File: config.mk
export PLATFORM = asap7
export DESIGN_NAME = genius_sequence_player
export DESIGN_NICKNAME = d
export VERILOG_FILES = /design/src/rtl/genius_pkg.sv /design/src/rtl/rate_tick_sel.sv /design/src/rtl/genius_sequence_player.sv
export SDC_FILE = /design/constraint.sdc
export NUM_CORES = 1
export LEC_CHECK = 0
export BUFFER_PORTS_ARGS = -buffer_cell BUFx3_ASAP7_75t_R
export CORE_AREA = 1 1 7.8 11.3
export CORNER = WC
export DETAILED_ROUTE_END_ITERATION = 7
export DIE_AREA = 0 0 8.8 12.3
export PLACE_DENSITY = 0.87
export SYNTH_ARGS = -nofsm -noshare
export SYNTH_HDL_FRONTEND = slang
export SYNTH_SLANG_ARGS = --single-unit
File: constraint.sdc
# times in ps, capacitances in fF
create_clock -name CLOCK_50 -period 450 [get_ports CLOCK_50]
set_clock_uncertainty 20 [all_clocks]
set_input_delay 22.5 -clock CLOCK_50 [delete_from_list [all_inputs] [get_ports CLOCK_50]]
set_output_delay 22.5 -clock CLOCK_50 [all_outputs]
set_load 3 [all_outputs]
File: src/rtl/genius_pkg.sv
// genius_pkg: shared state encoding, LFSR constants and speed codes for the Genius sequence player
package genius_pkg;
  localparam logic [1:0] S_IDLE  = 2'd0;
  localparam logic [1:0] S_ALIGN = 2'd1;
  localparam logic [1:0] S_ON    = 2'd2;
  localparam logic [1:0] S_OFF   = 2'd3;
  localparam logic [1:0] SPD_025 = 2'd0;
  localparam logic [1:0] SPD_05  = 2'd1;
  localparam logic [1:0] SPD_1   = 2'd2;
  localparam logic [1:0] SPD_2   = 2'd3;
  // Fibonacci taps at bits 15, 13, 12 and 10
  localparam logic [15:0] LFSR_TAPS    = 16'hB400;
  localparam logic [15:0] DEFAULT_SEED = 16'hACE1;
  function automatic logic [15:0] lfsr_next(input logic [15:0] l);
    return {l[14:0], ^(l & LFSR_TAPS)};
  endfunction
  function automatic logic [3:0] colour(input logic [15:0] l);
    return 4'b0001 << l[1:0];
  endfunction
endpackage

File: src/rtl/rate_tick_sel.sv
// rate_tick_sel: selects one slow square wave and emits a one-cycle tick on each rising edge
module rate_tick_sel
  import genius_pkg::*;
(
  input  logic       CLOCK_50,
  input  logic       reset,
  input  logic [3:0] src,
  input  logic [1:0] sel,
  output logic       tick
);
  logic [3:0] hist, rise;
  // Edges are detected on every input before the mux, so changing sel never fakes an edge
  always_ff @(posedge CLOCK_50 or posedge reset)
    if (reset) begin
      hist <= '0;
      rise <= '0;
    end else begin
      hist <= src;
      rise <= src & ~hist;
    end
  assign tick = sel == SPD_025 ? rise[0] :
                sel == SPD_05  ? rise[1] :
                sel == SPD_1   ? rise[2] :
                (sel == SPD_2) && rise[3];
endmodule

File: src/rtl/genius_sequence_player.sv
// genius_sequence_player: plays a pseudo-random one-hot LED sequence paced by a selectable slow clock
module genius_sequence_player #(
  parameter int          MAX_LEN      = 16,
  parameter logic [15:0] DEFAULT_SEED = genius_pkg::DEFAULT_SEED
) (
  input  logic        CLOCK_50,
  input  logic        reset,
  input  logic        C025Hz,
  input  logic        C05Hz,
  input  logic        C1Hz,
  input  logic        C2Hz,
  input  logic        start,
  input  logic [1:0]  speed,
  input  logic [4:0]  seq_len,
  input  logic [15:0] seed,
  output logic [3:0]  led,
  output logic        busy,
  output logic        done,
  output logic [3:0]  step_idx
);
  import genius_pkg::*;
  localparam logic [4:0] MAX_L = 5'(MAX_LEN);
  logic [1:0]  state, speed_r;
  logic [4:0]  len_r, len_in;
  logic [15:0] lfsr;
  logic        tick_raw, tick, last;
  rate_tick_sel u_tick (
    .CLOCK_50 (CLOCK_50),
    .reset    (reset),
    .src      ({C2Hz, C1Hz, C05Hz, C025Hz}),
    .sel      (speed_r),
    .tick     (tick_raw)
  );
  assign tick   = tick_raw && (state != S_IDLE);
  assign last   = {1'b0, step_idx} == len_r - 5'd1;
  assign len_in = seq_len == 5'd0 ? 5'd1 : seq_len > MAX_L ? MAX_L : seq_len;
  always_ff @(posedge CLOCK_50 or posedge reset)
    if (reset) begin
      state    <= S_IDLE;
      speed_r  <= SPD_025;
      len_r    <= 5'd1;
      lfsr     <= DEFAULT_SEED;
      led      <= '0;
      busy     <= 1'b0;
      done     <= 1'b0;
      step_idx <= '0;
    end else begin
      done <= 1'b0;
      if (state == S_IDLE) begin
        if (start) begin
          state    <= S_ALIGN;
          speed_r  <= speed;
          len_r    <= len_in;
          lfsr     <= seed == 16'd0 ? DEFAULT_SEED : seed;
          busy     <= 1'b1;
          step_idx <= '0;
        end
      end else if (tick) begin
        if (state == S_ALIGN) begin
          state <= S_ON;
          led   <= colour(lfsr);
        end else if (state == S_ON) begin
          state <= S_OFF;
          led   <= '0;
          lfsr  <= lfsr_next(lfsr);
        end else if (last) begin
          state <= S_IDLE;
          busy  <= 1'b0;
          done  <= 1'b1;
        end else begin
          state    <= S_ON;
          step_idx <= step_idx + 4'd1;
          led      <= colour(lfsr);
        end
      end
    end
endmodule

After elaboration in Yosys (flattened, before gate mapping)
Index checks and enable logic that the tools add are counted.
Widths: inputs -> output; s select.

storage, ports and cells
  bits in registers = 43
  input bits = 30
  output and inout port bits = 10
  word-level logic and storage cells = 82

operators by class
  add/subtract/negate cells = 2
  $lt $le $gt $ge = 1
  equality and inequality tests = 11
  shift-type cells = 1
  mux-type cells = 37
  bitwise gates (word level) = 3
  reductions and logical operators = 17

operators with widths
  kind                 number
  $mux 16              6
  $mux 4               9
  $logic_not 16->1     1
  $reduce_xor 16->1    1
  $mux 1               14
  $mux 2               6
  $mux 5               2
  $reduce_and 5->1     2
  $reduce_bool 2->1    4
  $eq 2x2->1 const B   3
  $ne 2x2->1 const B   3
  $eq 4x5->1           1
  $gt 5x5->1 const B   1
  $logic_not 5->1      1
  $sub 5x1->5 const B  1
  $add 4x1->4 const B  1
  $and 4x4->4          1
  $eq 2x1->1 const B   2
  $logic_not 2->1      2
  $not 4->4            1
  $reduce_and 2->1     2
  $reduce_and 4->1     1
  $shl 1x2->4 const A  1
  $ne 3x1->1 const B   1
  4 further kinds      5

Longest topological paths before layout
Gate-level depths: netlist of run 1.

  depth after elaboration = 8
  mapped depth = 8
  gate-level depth less buffers = 6

By module
A second synthesis of run 1 with hierarchy kept.

unflattened totals
  cells, all modules = 222
  area total of the unflattened synthesis = 32.922 sq um

by module, submodules not included
  module                  instances  cells each  area an instance (sq um)  sequential area each (sq um)
  genius_sequence_player  1          200         28.781                    13.268
  rate_tick_sel           1          22          4.141                     3.033

Worst setup path after synthesis of run 1
No wires, ideal clock.

  path type = register to register
  from = reg step_idx[2]
  to = reg led[0]
  library setup time = 33.3 ps
  data arrival time = 444.8 ps
  required time = 396.7 ps
  setup slack = -48.1 ps
  cell stages (with the launch flop) = 8
  buffers on the path = 1
  period minus slack after synthesis = 498.1 ps
  path through = DFFASRHQNx1 INVx1 AOI211x1 OR4x1 OR3x2 NAND3x1 AO32x1 BUFx2

between the ends
  longest elaborated chain between the ends = 3

RTL lines
  what                        RTL line                      source
  from (decl)                 genius_sequence_player.sv:19  output logic [3:0] step_idx
  from (signal assigned)      genius_sequence_player.sv:72  step_idx <= step_idx + 4'd1;
  $eq 4x5->1                  genius_sequence_player.sv:35  assign last = {1'b0, step_idx} == len_r - 5'd1;
  $ne 3x1->1 (no line)        --
  $reduce_and 3->1 (no line)  --
  to (signal assigned)        genius_sequence_player.sv:61  led <= colour(lfsr);
  to (signal assigned)        genius_sequence_player.sv:73  led <= colour(lfsr);
  to (decl)                   genius_sequence_player.sv:16  output logic [3:0] led,

No other way between the ends.
A chain may end at the register's enable or synchronous reset.

Worst setup path in the final report of run 1
  from = reg state[1]
  to = reg step_idx[3]

between the ends
  longest elaborated chain between the ends = 4
  elaborated cells on any way between the ends = 12
  those cells by class = 6 x eq/ne; 1 x mux; 5 x reduce/logical

RTL lines
  what                         RTL line                      source
  from (decl)                  genius_sequence_player.sv:23  logic [1:0] state, speed_r;
  from (signal assigned)       genius_sequence_player.sv:39  state <= S_IDLE;
  from (signal assigned)       genius_sequence_player.sv:51  state <= S_ALIGN;
  from (signal assigned)       genius_sequence_player.sv:60  state <= S_ON;
  $reduce_bool 2->1            genius_sequence_player.sv:34  assign tick = tick_raw && (state != S_IDLE);
  $logic_and 1x1->1            genius_sequence_player.sv:34
  $reduce_bool 2->1 (no line)  --
  $reduce_and 5->1 (no line)   --

Several ways; a longest one is shown, not always the timed one.

==> summary.md, run 1 <==
| Metric | Value |
|---|---|
| Clock sink count | `43` |
| Share of layout cells above drive strength 1 | `48.55%` |
| Status | `finished with violations` |
| Gr ovfl total | `0` |
| Most frequent cell after synthesis | `DFFASRHQNx1` |
| Clock slew at reported path FFs | `59 ps` |
| M3 WL | `449 um` |
| Io pins | `40` |
| Total of max-cap violations | `0` |
| Max incr delay on CP | `133 ps` |
| Yosys top cell by area | `DFFASRHQNx1` |
| Clock Power Share | `9.7%` |
| Internal power | `between 0.3 and 0.4 mW` |
| RSZ-0062 raised after global routing | `yes` |
| Vias per inst | `5.871` |
| Filler cell count in the final layout | `290` |
| Number of inserted diodes | `0` |
| Antenna viol nets, final | `0` |
| Violated checks | `negative setup slack` |
| Core area | `~67 sq um` |
| Hold/Removal Path Class | `in2reg` |
| Wire length on M2 | `215 um` |
| Worst EP arrival | `507 ps` |
| Root Buffer | `BUFx2` |
| Worst path depth | `8` |
| Area occupied by multi-input gates | `15.37 sq um` |
| Crit path max fanout | `5` |
| Gr usage total | `9.043%` |
| Relative slew slack | `24.16%` |
| Post-layout util | `74.27%` |
| Pin count of the biggest net entering global routing | `35` |
| Crit path max-delay family | `simple AND/OR/NAND/NOR gates` |
| Minimum clock period | `between 400 and 500 ps` |
| Crit path required time | `between 400 and 500 ps` |
| Startpoint types | `flop` |
| F_max | `2140 MHz` |
| Drt wl/cell | `1.564 um` |
| # H-tree levels | `2` |
| Combinational Power Share | `58.9%` |
| Sw Pwr | `0.2089 mW` |
| Clk buf depth | `2` |
| Largest cells by area after synthesis | `DFFASRHQNx1 48%, AOI21x1 4.8%, OAI21x1 4.1%` |
| Ys async rst share | `100.0%` |
| Detailed-route DRC error count | `0` |
| Flops & latches, synth | `43` |
| Die area | `108.2 sq um` |
| Hold Worst Slack | `approximately 11 ps` |
| Critical path class | `reg2reg` |
| 1st-pass router iterations | `4` |
| Vias in the first global route | `2817` |
| Final Hold Fails | `0` |
| Post-Synthesis Cells | `227` |
| Sequential power share | `31.4%` |
| Final WL | `about 760 um` |
| Worst vdd ir | `0.003120 V` |
| Yosys warning count | `1` |
| CP endpoint kind | `flop` |
| Seq/Total Area, Yosys | `47.76%` |
| Worst r2r path cells | `8` |
| Die height | `12.30 um` |
| Worst Hold Path Cells | `6` |
| Avg Synthesized Cell Area | `0.1504 sq um` |
| Post-synth cell types | `32` |
| Global-route wire length before repair | `1.244 mm` |
| Main synth FF type | `DFFASRHQNx1` |
| Crit-path cells | `NAND2x2, AND2x2, AOI211x1, BUFx3, BUFx6f, NOR2x2, AND5x1, AO32x1` |
| P&R area growth vs syn | `46.73%` |
| Max-slew violation count | `0` |
| Starting DRT DRC Count | `76` |
| CTS tree | `done` |
| TritonCTS Buffers | `5` |
| P per Cell Area | `10600 nW/um^2` |
| Slack of the critical path | `-17.37 ps` |
| Area fraction of the dominant cell type after synthesis | `47.76%` |
| Nets@finish | `443` |
| Top cells by count, synth | `43 x DFFASRHQNx1, 29 x INVx1, 14 x AOI21x1` |
| Port Buffer Count | `39` |
| Lkg Pwr | `512.0 nW` |
| Period utilization | `103.9%` |
| Worst-Margin Slew | `242.7 ps` |
| Via Count | `2865` |
| Max Used Layer | `M5` |
| CP bufs+invs | `2` |
| Register area | `roughly 16 sq um` |
| Slowest-stage cell, CP | `DFFASRHQNx1` |
| Switching Fraction | `39.34%` |
| Total power | `0.5311 mW` |
| Post-Syn Area | `between 30 and 40 sq um` |
| Detail Placement HPWL | `489.2 um` |
| M4 wire len | `64 um` |
| Die width | `8.800 um` |
| Effective utilization at floorplan | `50.62%` |
| Rows | `37` |
| Placer Congestion | `0.5548` |
| Clock Latency Late Sink | `between 80 and 90 ps` |
| Endpoints failing setup | `10` |
power by group through the flow:
stage | combinational, mW | clock (mW) | sequential [mW]
floorplan | 0.223 | 0 | 0.162
global placement | 0.262 | 0 | 0.168
detailed placement | 0.266 | 0 | 0.169
CTS | 0.292 | 0.0519 | 0.166
global route | 0.327 | 0.0545 | 0.169
finish | 0.313 | 0.0515 | 0.167
state kept, by name, summed over array words and instances (netlist names):
name and flops:
busy 1, done 1, led 4, len_r 5, lfsr 16, speed_r 2, state 2, step_idx 4
u_tick.hist 4, u_tick.rise 4
placed cells by master (no fill, tap or decap), types with 9 or more instances in the layout:
| cell | n |
|---|---|
| INVx1 | 26 |
| TIEHIx1 | 43 |
| AOI21x1 | 14 |
| OA211x2 | 9 |
| BUFx2 | 107 |
| BUFx3 | 50 |
| OAI21x1 | 12 |
| OR3x1 | 10 |
| DFFASRHQNx1 | 43 |
| NAND2x1 | 11 |
metrics by stage:
stage          worst slack (ps)  cell area [sq um]  TNS (ps)  cells
3_5_place_dp             -11.28              42.50    -138.4    395
6_report                 -17.37              50.08    -104.7    488
3_3_place_gp             -4.942              42.50    -50.09    395
2_1_floorplan            -30.20              36.16    -197.0    269
5_1_grt                  -23.41              50.08    -261.0    488
4_1_cts                  -15.66              49.35    -109.6    484
path summary, 6_finish.rpt:
| path | startpoint | to | slack, ps |
|---|---|---|---|
| worst max-delay path | state[1]$_DFFE_PP0P_ | step_idx[3]$_DFFE_PP0P_ | -17 |
| max in group asynchronous | reset | len_r[3]$_DFFE_PP0P_ | 251 |
| worst min-delay path | speed[1] | speed_r[1]$_DFFE_PP0P_ | 11 |
| worst min register to register | lfsr[6]$_DFFE_PP1P_ | lfsr[6]$_DFFE_PP1P_ | 62 |
| min in group asynchronous | reset | u_tick.hist[3]$_DFF_PP0_ | 13 |
| worst max register to register | state[1]$_DFFE_PP0P_ | step_idx[3]$_DFFE_PP0P_ | -17 |
tightest hold or removal path, cell delays in order:
cell     delay, ps
BUFx2           23
BUFx3           24
BUFx2           27
NOR2x1          16
BUFx2           26
AOI21x1         11
what timing repair did:
item / 4_1_cts / 5_1_grt
cloned: 0 / 1
resized for setup: 2 / 14
hold buffers: 73 / 0
hold endpoints to repair: 59 / 0
setup endpoints to repair: 17 / 21
setup buffers: 8 / 3
pin swaps: 2 / 7
cells by family (layout without fill, tap and decap cells):
group	count (synthesis)	count (layout)	share of synthesized area (%)
AND/OR/NAND/NOR	63	63	17.68
XOR/XNOR	7	7	3.332
buffers and inverters	47	192	8.073
other	1	43	0.1282
flip-flops	43	43	47.76
AO/OA/AOI/OAI	66	66	23.02
final cells by class:
type	count	share of cell area (%)
Multi-Input combinational cell	136	30.68
Tap cell	74	4.309
Clock inverter	1	0.1456
Clock buffer	7	1.485
Inverter	29	2.620
Sequential cell	43	32.55
Tie cell	43	3.755
Timing Repair Buffer	155	24.45
per-layer routing:
metal | GRT usage (%) | vias to the layer above
M5 | 3.270 | 0
M2 | 15.61 | 1544
M4 | 2.562 | 35
M3 | 22.06 | 172
M1 | - | 1114
M6 | 0 | 0
M7 | 0 | -
Note: power is estimated with default switching activity, not from simulation.
==> run 2: changes to the inputs <==
CORE_AREA = 1 1 7.7 11.2   (was 1 1 7.8 11.3)
DIE_AREA = 0 0 8.7 12.2   (was 0 0 8.8 12.3)
PLACE_DENSITY = 0.86   (was 0.87)
SYNTH_HIERARCHICAL = 1   (was default)
SYNTH_MINIMUM_KEEP_SIZE = 0   (was default)
==> run 2 against run 1 <==
  * Fmax down 1.3%
  * Sequential power down 4%
  * Cell area down 4.3%
  * The run still ends with negative setup slack unresolved
  * Synthesized cell count down 2.2%
  * Critical path depth up 1
  * Clock power down 26%
  * Utilization down 2.1 points
  * Power down 14%
  * Hold slack worse by 3.3 ps
  * Flip-flop and latch count unchanged
==> summary.md, run 2 <==
| Metric | Value |
|---|---|
| Status | `finished with violations` |
| Violated checks | `negative setup slack` |
| Critical hold path startpoint | `seed[15]` |
| Max incr delay on CP | `104 ps` |
| Detailed-route DRC error count | `0` |
| Worst Hold Path Cells | `4` |
| Yosys warning count | `33` |
| Area fraction of the dominant cell type after synthesis | `49.51%` |
| Switching Fraction | `38.87%` |
| Antenna viol nets, final | `0` |
| Placer Congestion | `0.5653` |
| Detail Placement HPWL | `470.8 um` |
| Clock slew at reported path FFs | `63 ps` |
| Total power | `0.4576 mW` |
| Ys async rst share | `100.0%` |
| Most frequent cell after synthesis | `DFFASRHQNx1` |
| Filler cell count in the final layout | `311` |
| Crit path max fanout | `8` |
| Starting DRT DRC Count | `36` |
| Post-Syn Area | `32.92 sq um` |
| Gr usage total | `between 8 and 9%` |
| Commonest non-fill, non-tap cell in the layout | `BUFx2` |
| Worst reg2reg startpoint | `speed_r[1]$_DFFE_PP0P_` |
| Die width | `8.700 um` |
| Flop-to-flop setup slack | `-23 ps` |
| Crit path required time | `slightly above 500 ps` |
| Endpoints failing setup | `25` |
| Flops & latches, synth | `43` |
| Avg Synthesized Cell Area | `0.1483 sq um` |
| Post-Synthesis Cells | `222` |
| Period utilization | `105.2%` |
| Sw Pwr | `0.1779 mW` |
| Sequential power share | `34.9%` |
| Combinational Power Share | `56.8%` |
| Io pins | `40` |
| Worst EP arrival | `about 530 ps` |
| Via Count | `2704` |
| RSZ-0062 raised after global routing | `yes` |
| Minimum clock period | `473.5 ps` |
| Clock Power Share | `8.3%` |
| Biggest regs | `lfsr x16, len_r x5` |
| Pin count of the biggest net entering global routing | `22` |
| TritonCTS Buffers | `5` |
| Clk buf depth | `2` |
| P&R area growth vs syn | `45.53%` |
| Worst-Margin Slew | `170.9 ps` |
| Die area | `about 110 sq um` |
| Number of inserted diodes | `0` |
| Yosys top cell by area | `DFFASRHQNx1` |
| Top cells by count, synth | `43 x DFFASRHQNx1, 32 x INVx1, 25 x NAND2x1` |
| Relative slew slack | `46.61%` |
| Startpoint types | `flop` |
| Slowest-stage cell, CP | `DFFASRHQNx1` |
| Root Buffer | `BUFx2` |
| Internal power | `0.2792 mW` |
| Final WL | `700 um` |
| Lkg Pwr | `around 500 nW` |
| Hold/Removal Path Class | `in2reg` |
| Nets@finish | `~430` |
| Critical path class | `reg2reg` |
| F_max | `roughly 2100 MHz` |
| Share of layout cells above drive strength 1 | `between 50% and 60%` |
| Main synth FF type | `DFFASRHQNx1` |
| P per Cell Area | `9551 nW/um^2` |
| Vias per inst | `5.681` |
| Core area | `between 60 and 70 sq um` |
| 1st-pass router iterations | `4` |
| CP endpoint kind | `flop` |
| Worst vdd ir | `approximately 0.0029 V` |
| CTS tree | `done` |
| Accumulated negative setup slack | `-317.5 ps` |
| Gr ovfl total | `0` |
| Hold Worst Slack | `8.103 ps` |
| Hold Path End | `lfsr[15]$_DFFE_PP1P_` |
| Drt wl/cell | `approximately 1.5 um` |
| Effective utilization at floorplan | `49.62%` |
| Largest cells by area after synthesis | `DFFASRHQNx1 50%, OA211x2 7.8%, NAND2x1 6.6%` |
| Seq/Total Area, Yosys | `49.51%` |
| # H-tree levels | `2` |
| Commonest cells after routing, fill and taps aside | `97 x BUFx2, 44 x BUFx3, 43 x DFFASRHQNx1, 43 x TIEHIx1, 29 x INVx1` |
| Slack of the critical path | `-23.50 ps` |
| Largest register by flop count | `lfsr` |
| Max FFs per register | `16` |
| Port Buffer Count | `39` |
| Rows | `37` |
| RR Endpoint | `lfsr[11]$_DFFE_PP1P_` |
| Vias in the first global route | `between 2000 and 3000` |
| Pre-CTS WS | `-22.41 ps` |
| Die height | `between 10 and 15 um` |
| Post-synth cell types | `31` |
| Clock Latency Late Sink | `between 80 and 90 ps` |
| Crit-path cells | `INVx2, INVx5, OA211x2, AO21x2, AO21x2, BUFx3, AND2x4, OA211x2, AO21x1` |
| Post-layout util | `between 70% and 80%` |
| Final Hold Fails | `0` |
| Worst r2r path cells | `9` |
| Global-route wire length before repair | `1.169 mm` |
| Total of max-cap violations | `0` |
| Clock sink count | `43` |
| Max-slew violation count | `0` |
==> run 2: area by class of cell <==
class	instances	area (sq um)	area share (%)
flip-flops and latches	43	16.30	34.02
multi-input cells	135	14.42	30.10
repair buffers	138	10.92	22.79
well taps	74	2.158	4.504
tie cells	43	1.881	3.926
inverters	36	1.720	3.591
clock buffers	6	0.4374	0.9130
clock inverters	1	0.07290	0.1522
==> run 2: timing repair <==
item / 4_1_cts / 5_1_grt
pin swaps: 18 / 3
gates resized for setup: 3 / 3
setup buffers: 6 / 5
endpoints found under the hold margin: 61 / 3
gates cloned: 0 / 1
endpoints found under the setup margin: 25 / 29
hold buffers: 61 / 3
==> run 2: logic make-up (layout without fill, tap and decap cells) <==
family / Yosys count / count (layout) / synth area share (%)
flip-flops: 43 / 43 / 49.51
AO/OA/AOI/OAI: 63 / 63 / 21.12
XOR/XNOR: 8 / 8 / 3.942
other: 2 / 43 / 0.2657
AND/OR/NAND/NOR: 63 / 64 / 18.02
buffers and inverters: 43 / 181 / 7.130
==> run 2: stage by stage <==
step                area, sq um  cells
detailed placement        41.57    393
global route              47.91    476
finish                    47.91    476
global placement          41.57    393
CTS                       47.04    467
floorplan                 34.96    263
==> run 2: worst max-delay path by stage <==
stage                            from                 endpoint  slack (ps)  depth (start not counted)
2_1_floorplan  speed_r[0]$_DFFE_PP0P_      lfsr[1]$_DFFE_PP0P_         -34                          9
3_3_place_gp     len_r[2]$_DFFE_PP0P_       led[3]$_DFFE_PP0P_         -15                          6
3_5_place_dp     len_r[2]$_DFFE_PP0P_       led[0]$_DFFE_PP0P_         -22                          6
4_1_cts        speed_r[0]$_DFFE_PP0P_  step_idx[2]$_DFFE_PP0P_         -18                          9
5_1_grt        speed_r[0]$_DFFE_PP0P_  step_idx[2]$_DFFE_PP0P_         -32                          9
6_report       speed_r[1]$_DFFE_PP0P_     lfsr[11]$_DFFE_PP1P_         -23                          9
==> run 2: per-layer routing <==
| metal | global-route usage [%] | vias up | wire length (um) |
|---|---|---|---|
| M6 | 0 | 0 | 0 |
| M4 | 2.230 | 31 | 55 |
| M2 | 15.91 | 1455 | 224 |
| M3 | 19.75 | 150 | 397 |
| M7 | 0 | - | 0 |
| M5 | 2.462 | 0 | 23 |
| M1 | - | 1068 | - |
==> run 2: critical path: cells and delay by family, from the launching register on <==
family / cells / cell delay, ps
DFF: 1 / 104
and+or+nand+nor: 1 / 32
AOI/OAI and AO/OA: 5 / 238
buffers and inverters: 3 / 76
==> run 2: power groups by stage <==
stage                     Sequential (mW)  Clock [mW]  Combinational, mW
after global placement              0.162           0              0.226
after floorplan                     0.159           0              0.186
after detailed placement            0.163           0              0.228
after CTS                           0.159      0.0384              0.248
final                               0.160      0.0381              0.260
after global routing                0.163      0.0408              0.271
==> run 3: changes to the inputs <==
SKIP_LAST_GASP = 1   (was default)
==> run 3 against run 2 <==
  * The flow still finishes with violations (negative setup slack)
  * Die area unchanged
  * Fmax increased by 0.86%
  * Power increased by 0.43%
  * Register-to-register slack improved by 4 ps
  * Largest cell class unchanged
  * Via count increased by 0.78%
  * Sequential power about the same
  * Clock power about the same
  * Combinational power about the same
==> summary.md, run 3 (same netlist as run 2, synthesis figures left out) <==
| Metric | Value |
|---|---|
| 1st-pass router iterations | `3` |
| Gr ovfl total | `0` |
| Share of layout cells above drive strength 1 | `50.50%` |
| Final Hold Fails | `0` |
| P per Cell Area | `9572 nW/um^2` |
| Critical path class | `reg2reg` |
| Endpoints failing setup | `24` |
| Design area | `48.01 sq um` |
| Critical hold path startpoint | `seed[15]` |
| Clock slew at reported path FFs | `61 ps` |
| RSZ-0062 raised after global routing | `yes` |
| Gr usage total | `about 8.4%` |
| Number of inserted diodes | `0` |
| Io pins | `40` |
| Detailed-route DRC error count | `0` |
| Worst r2r path cells | `9` |
| CP bufs+invs | `3` |
| Core area | `66.35 sq um` |
| Die area | `106.1 sq um` |
| Clock Latency Late Sink | `82 ps` |
| Placed cell count | `393` |
| Slack of the critical path | `-19.47 ps` |
| Hold Path End | `lfsr[15]$_DFFE_PP1P_` |
| Effective utilization at floorplan | `49.62%` |
| Port Buffer Count | `39` |
| Hold/Removal Path Class | `in2reg` |
| Violated checks | `negative setup slack` |
| TritonCTS Buffers | `5` |
| Starting DRT DRC Count | `28` |
| Placed cell areas | `41.57 sq um` |
| Vias in the first global route | `roughly 2700` |
| Total of max-cap violations | `0` |
| Placer Congestion | `roughly 0.57` |
| Minimum clock period | `469.5 ps` |
| Relative slew slack | `46.94%` |
| Crit path required time | `~500 ps` |
| Worst EP arrival | `525 ps` |
| Startpoint types | `flop` |
| Period utilization | `104.3%` |
| Crit path from | `speed_r[1]$_DFFE_PP0P_` |
| Clk buf depth | `2` |
| # H-tree levels | `2` |
| Max FFs per register | `16` |
| Antenna viol nets, final | `0` |
| Detail Placement HPWL | `470.8 um` |
| Post-layout util | `72.36%` |
| Largest register by flop count | `lfsr` |
| Vias per inst | `~5.7` |
| Filler cell count in the final layout | `309` |
| Global-route wire length before repair | `1.169 mm` |
| P&R area growth vs syn | `45.84%` |
| CP endpoint kind | `flop` |
| Flop-to-flop setup slack | `-19 ps` |
| Lkg Pwr | `499.5 nW` |
| RR Endpoint | `lfsr[11]$_DFFE_PP1P_` |
| Crit-path cells | `INVx2, INVx5, OA211x2, AO21x2, AO21x2, BUFx6f, AND2x4, OA211x2, AO21x1` |
| Drt wl/cell | `about 1.5 um` |
| Max-slew violation count | `0` |
| Slowest-stage cell, CP | `DFFASRHQNx1` |
| Pin count of the biggest net entering global routing | `22` |
| Die height | `12.20 um` |
| Worst Hold Path Cells | `4` |
| Max incr delay on CP | `105 ps` |
| Worst-Margin Slew | `169.8 ps` |
| F_max | `2130 MHz` |
| Worst reg2reg startpoint | `speed_r[1]$_DFFE_PP0P_` |
| Worst path depth | `9` |
| Biggest regs | `lfsr x16, len_r x5` |
| Crit path max fanout | `8` |
| Via Count | `roughly 2700` |
| Die width | `8.700 um` |
| Clock sink count | `43` |
| CTS tree | `done` |
| Root Buffer | `BUFx2` |
| Non-filler instance count after layout | `476` |
| Crit path max-delay family | `compound AO/OA/AOI/OAI gates` |
| Rows | `37` |
| Commonest non-fill, non-tap cell in the layout | `BUFx2` |
| Status | `finished with violations` |
| Worst vdd ir | `0.002868 V` |
| Final WL | `698 um` |
| Nets@finish | `roughly 430` |
| Commonest cells after routing, fill and taps aside | `96 x BUFx2, 43 x DFFASRHQNx1, 43 x TIEHIx1, 43 x BUFx3, 29 x INVx1` |
[run 3: cell count changes in the layout (fill, tap and decap cells not counted)]
| cell | change |
|---|---|
| BUFx2 | -1 |
| BUFx3 | -1 |
| BUFx4f | +1 |
| BUFx6f | +1 |
[run 3: worst reg2reg max path, delay by kind of cell (launching register included)]
family,cells,stage delay [ps]
flip-flops,1,105
AND/OR/NAND/NOR,1,31
buffers and inverters,3,74
AO/OA/AOI/OAI,5,237
[run 3: how the worst max path moves through the flow]
stage / to / slack (ps)
after floorplan: lfsr[1]$_DFFE_PP0P_ / -34
after global placement: led[3]$_DFFE_PP0P_ / -15
after detailed placement: led[0]$_DFFE_PP0P_ / -22
after CTS: step_idx[2]$_DFFE_PP0P_ / -18
after global routing: step_idx[2]$_DFFE_PP0P_ / -35
final: lfsr[11]$_DFFE_PP1P_ / -19
[run 3: layout make-up]
cell class / count / area, sq um / area share, %
repair buffers: 138 / 11.02 / 22.96
inverters: 36 / 1.720 / 3.583
clock inverters: 1 / 0.07290 / 0.1518
tie cells: 43 / 1.881 / 3.917
flip-flops and latches: 43 / 16.30 / 33.95
clock buffers: 6 / 0.4374 / 0.9110
well taps: 74 / 2.158 / 4.494
multi-input cells: 135 / 14.42 / 30.03
[run 3: stage by stage]
step	setup WS [ps]	hold WS, ps	TNS [ps]	power [mW]
2_1_floorplan	-34.03	-16.36	-450.4	0.3451
3_3_place_gp	-14.73	8.326	-157.9	0.3872
3_5_place_dp	-22.41	8.620	-228.5	0.3909
4_1_cts	-17.92	0.3579	-185.6	0.4455
5_1_grt	-34.51	2.398	-628.8	0.4773
6_report	-19.47	10.59	-305.0	0.4595
[run 3: repair_timing]
| action | CTS | global route |
|---|---|---|
| gates cloned | 0 | 1 |
| setup buffers | 6 | 5 |
| hold buffers | 61 | 3 |
| setup endpoints to repair | 25 | 29 |
| pin swaps | 14 | 10 |
| resized for setup | 3 | 5 |
| endpoints found under the hold margin | 61 | 3 |
[run 3: routing by layer]
metal  routed length (um)  track usage (%)
M2                    224            15.91
M3                    396            19.75
M4                     54            2.230
M5                     23            2.462
M6                      0                0
M7                      0                0
[run 3: where the power goes]
part | internal, mW | switching (mW)
clock network | 0.0114 | 0.0265
logic | 0.140 | 0.121
registers | 0.129 | 0.0303
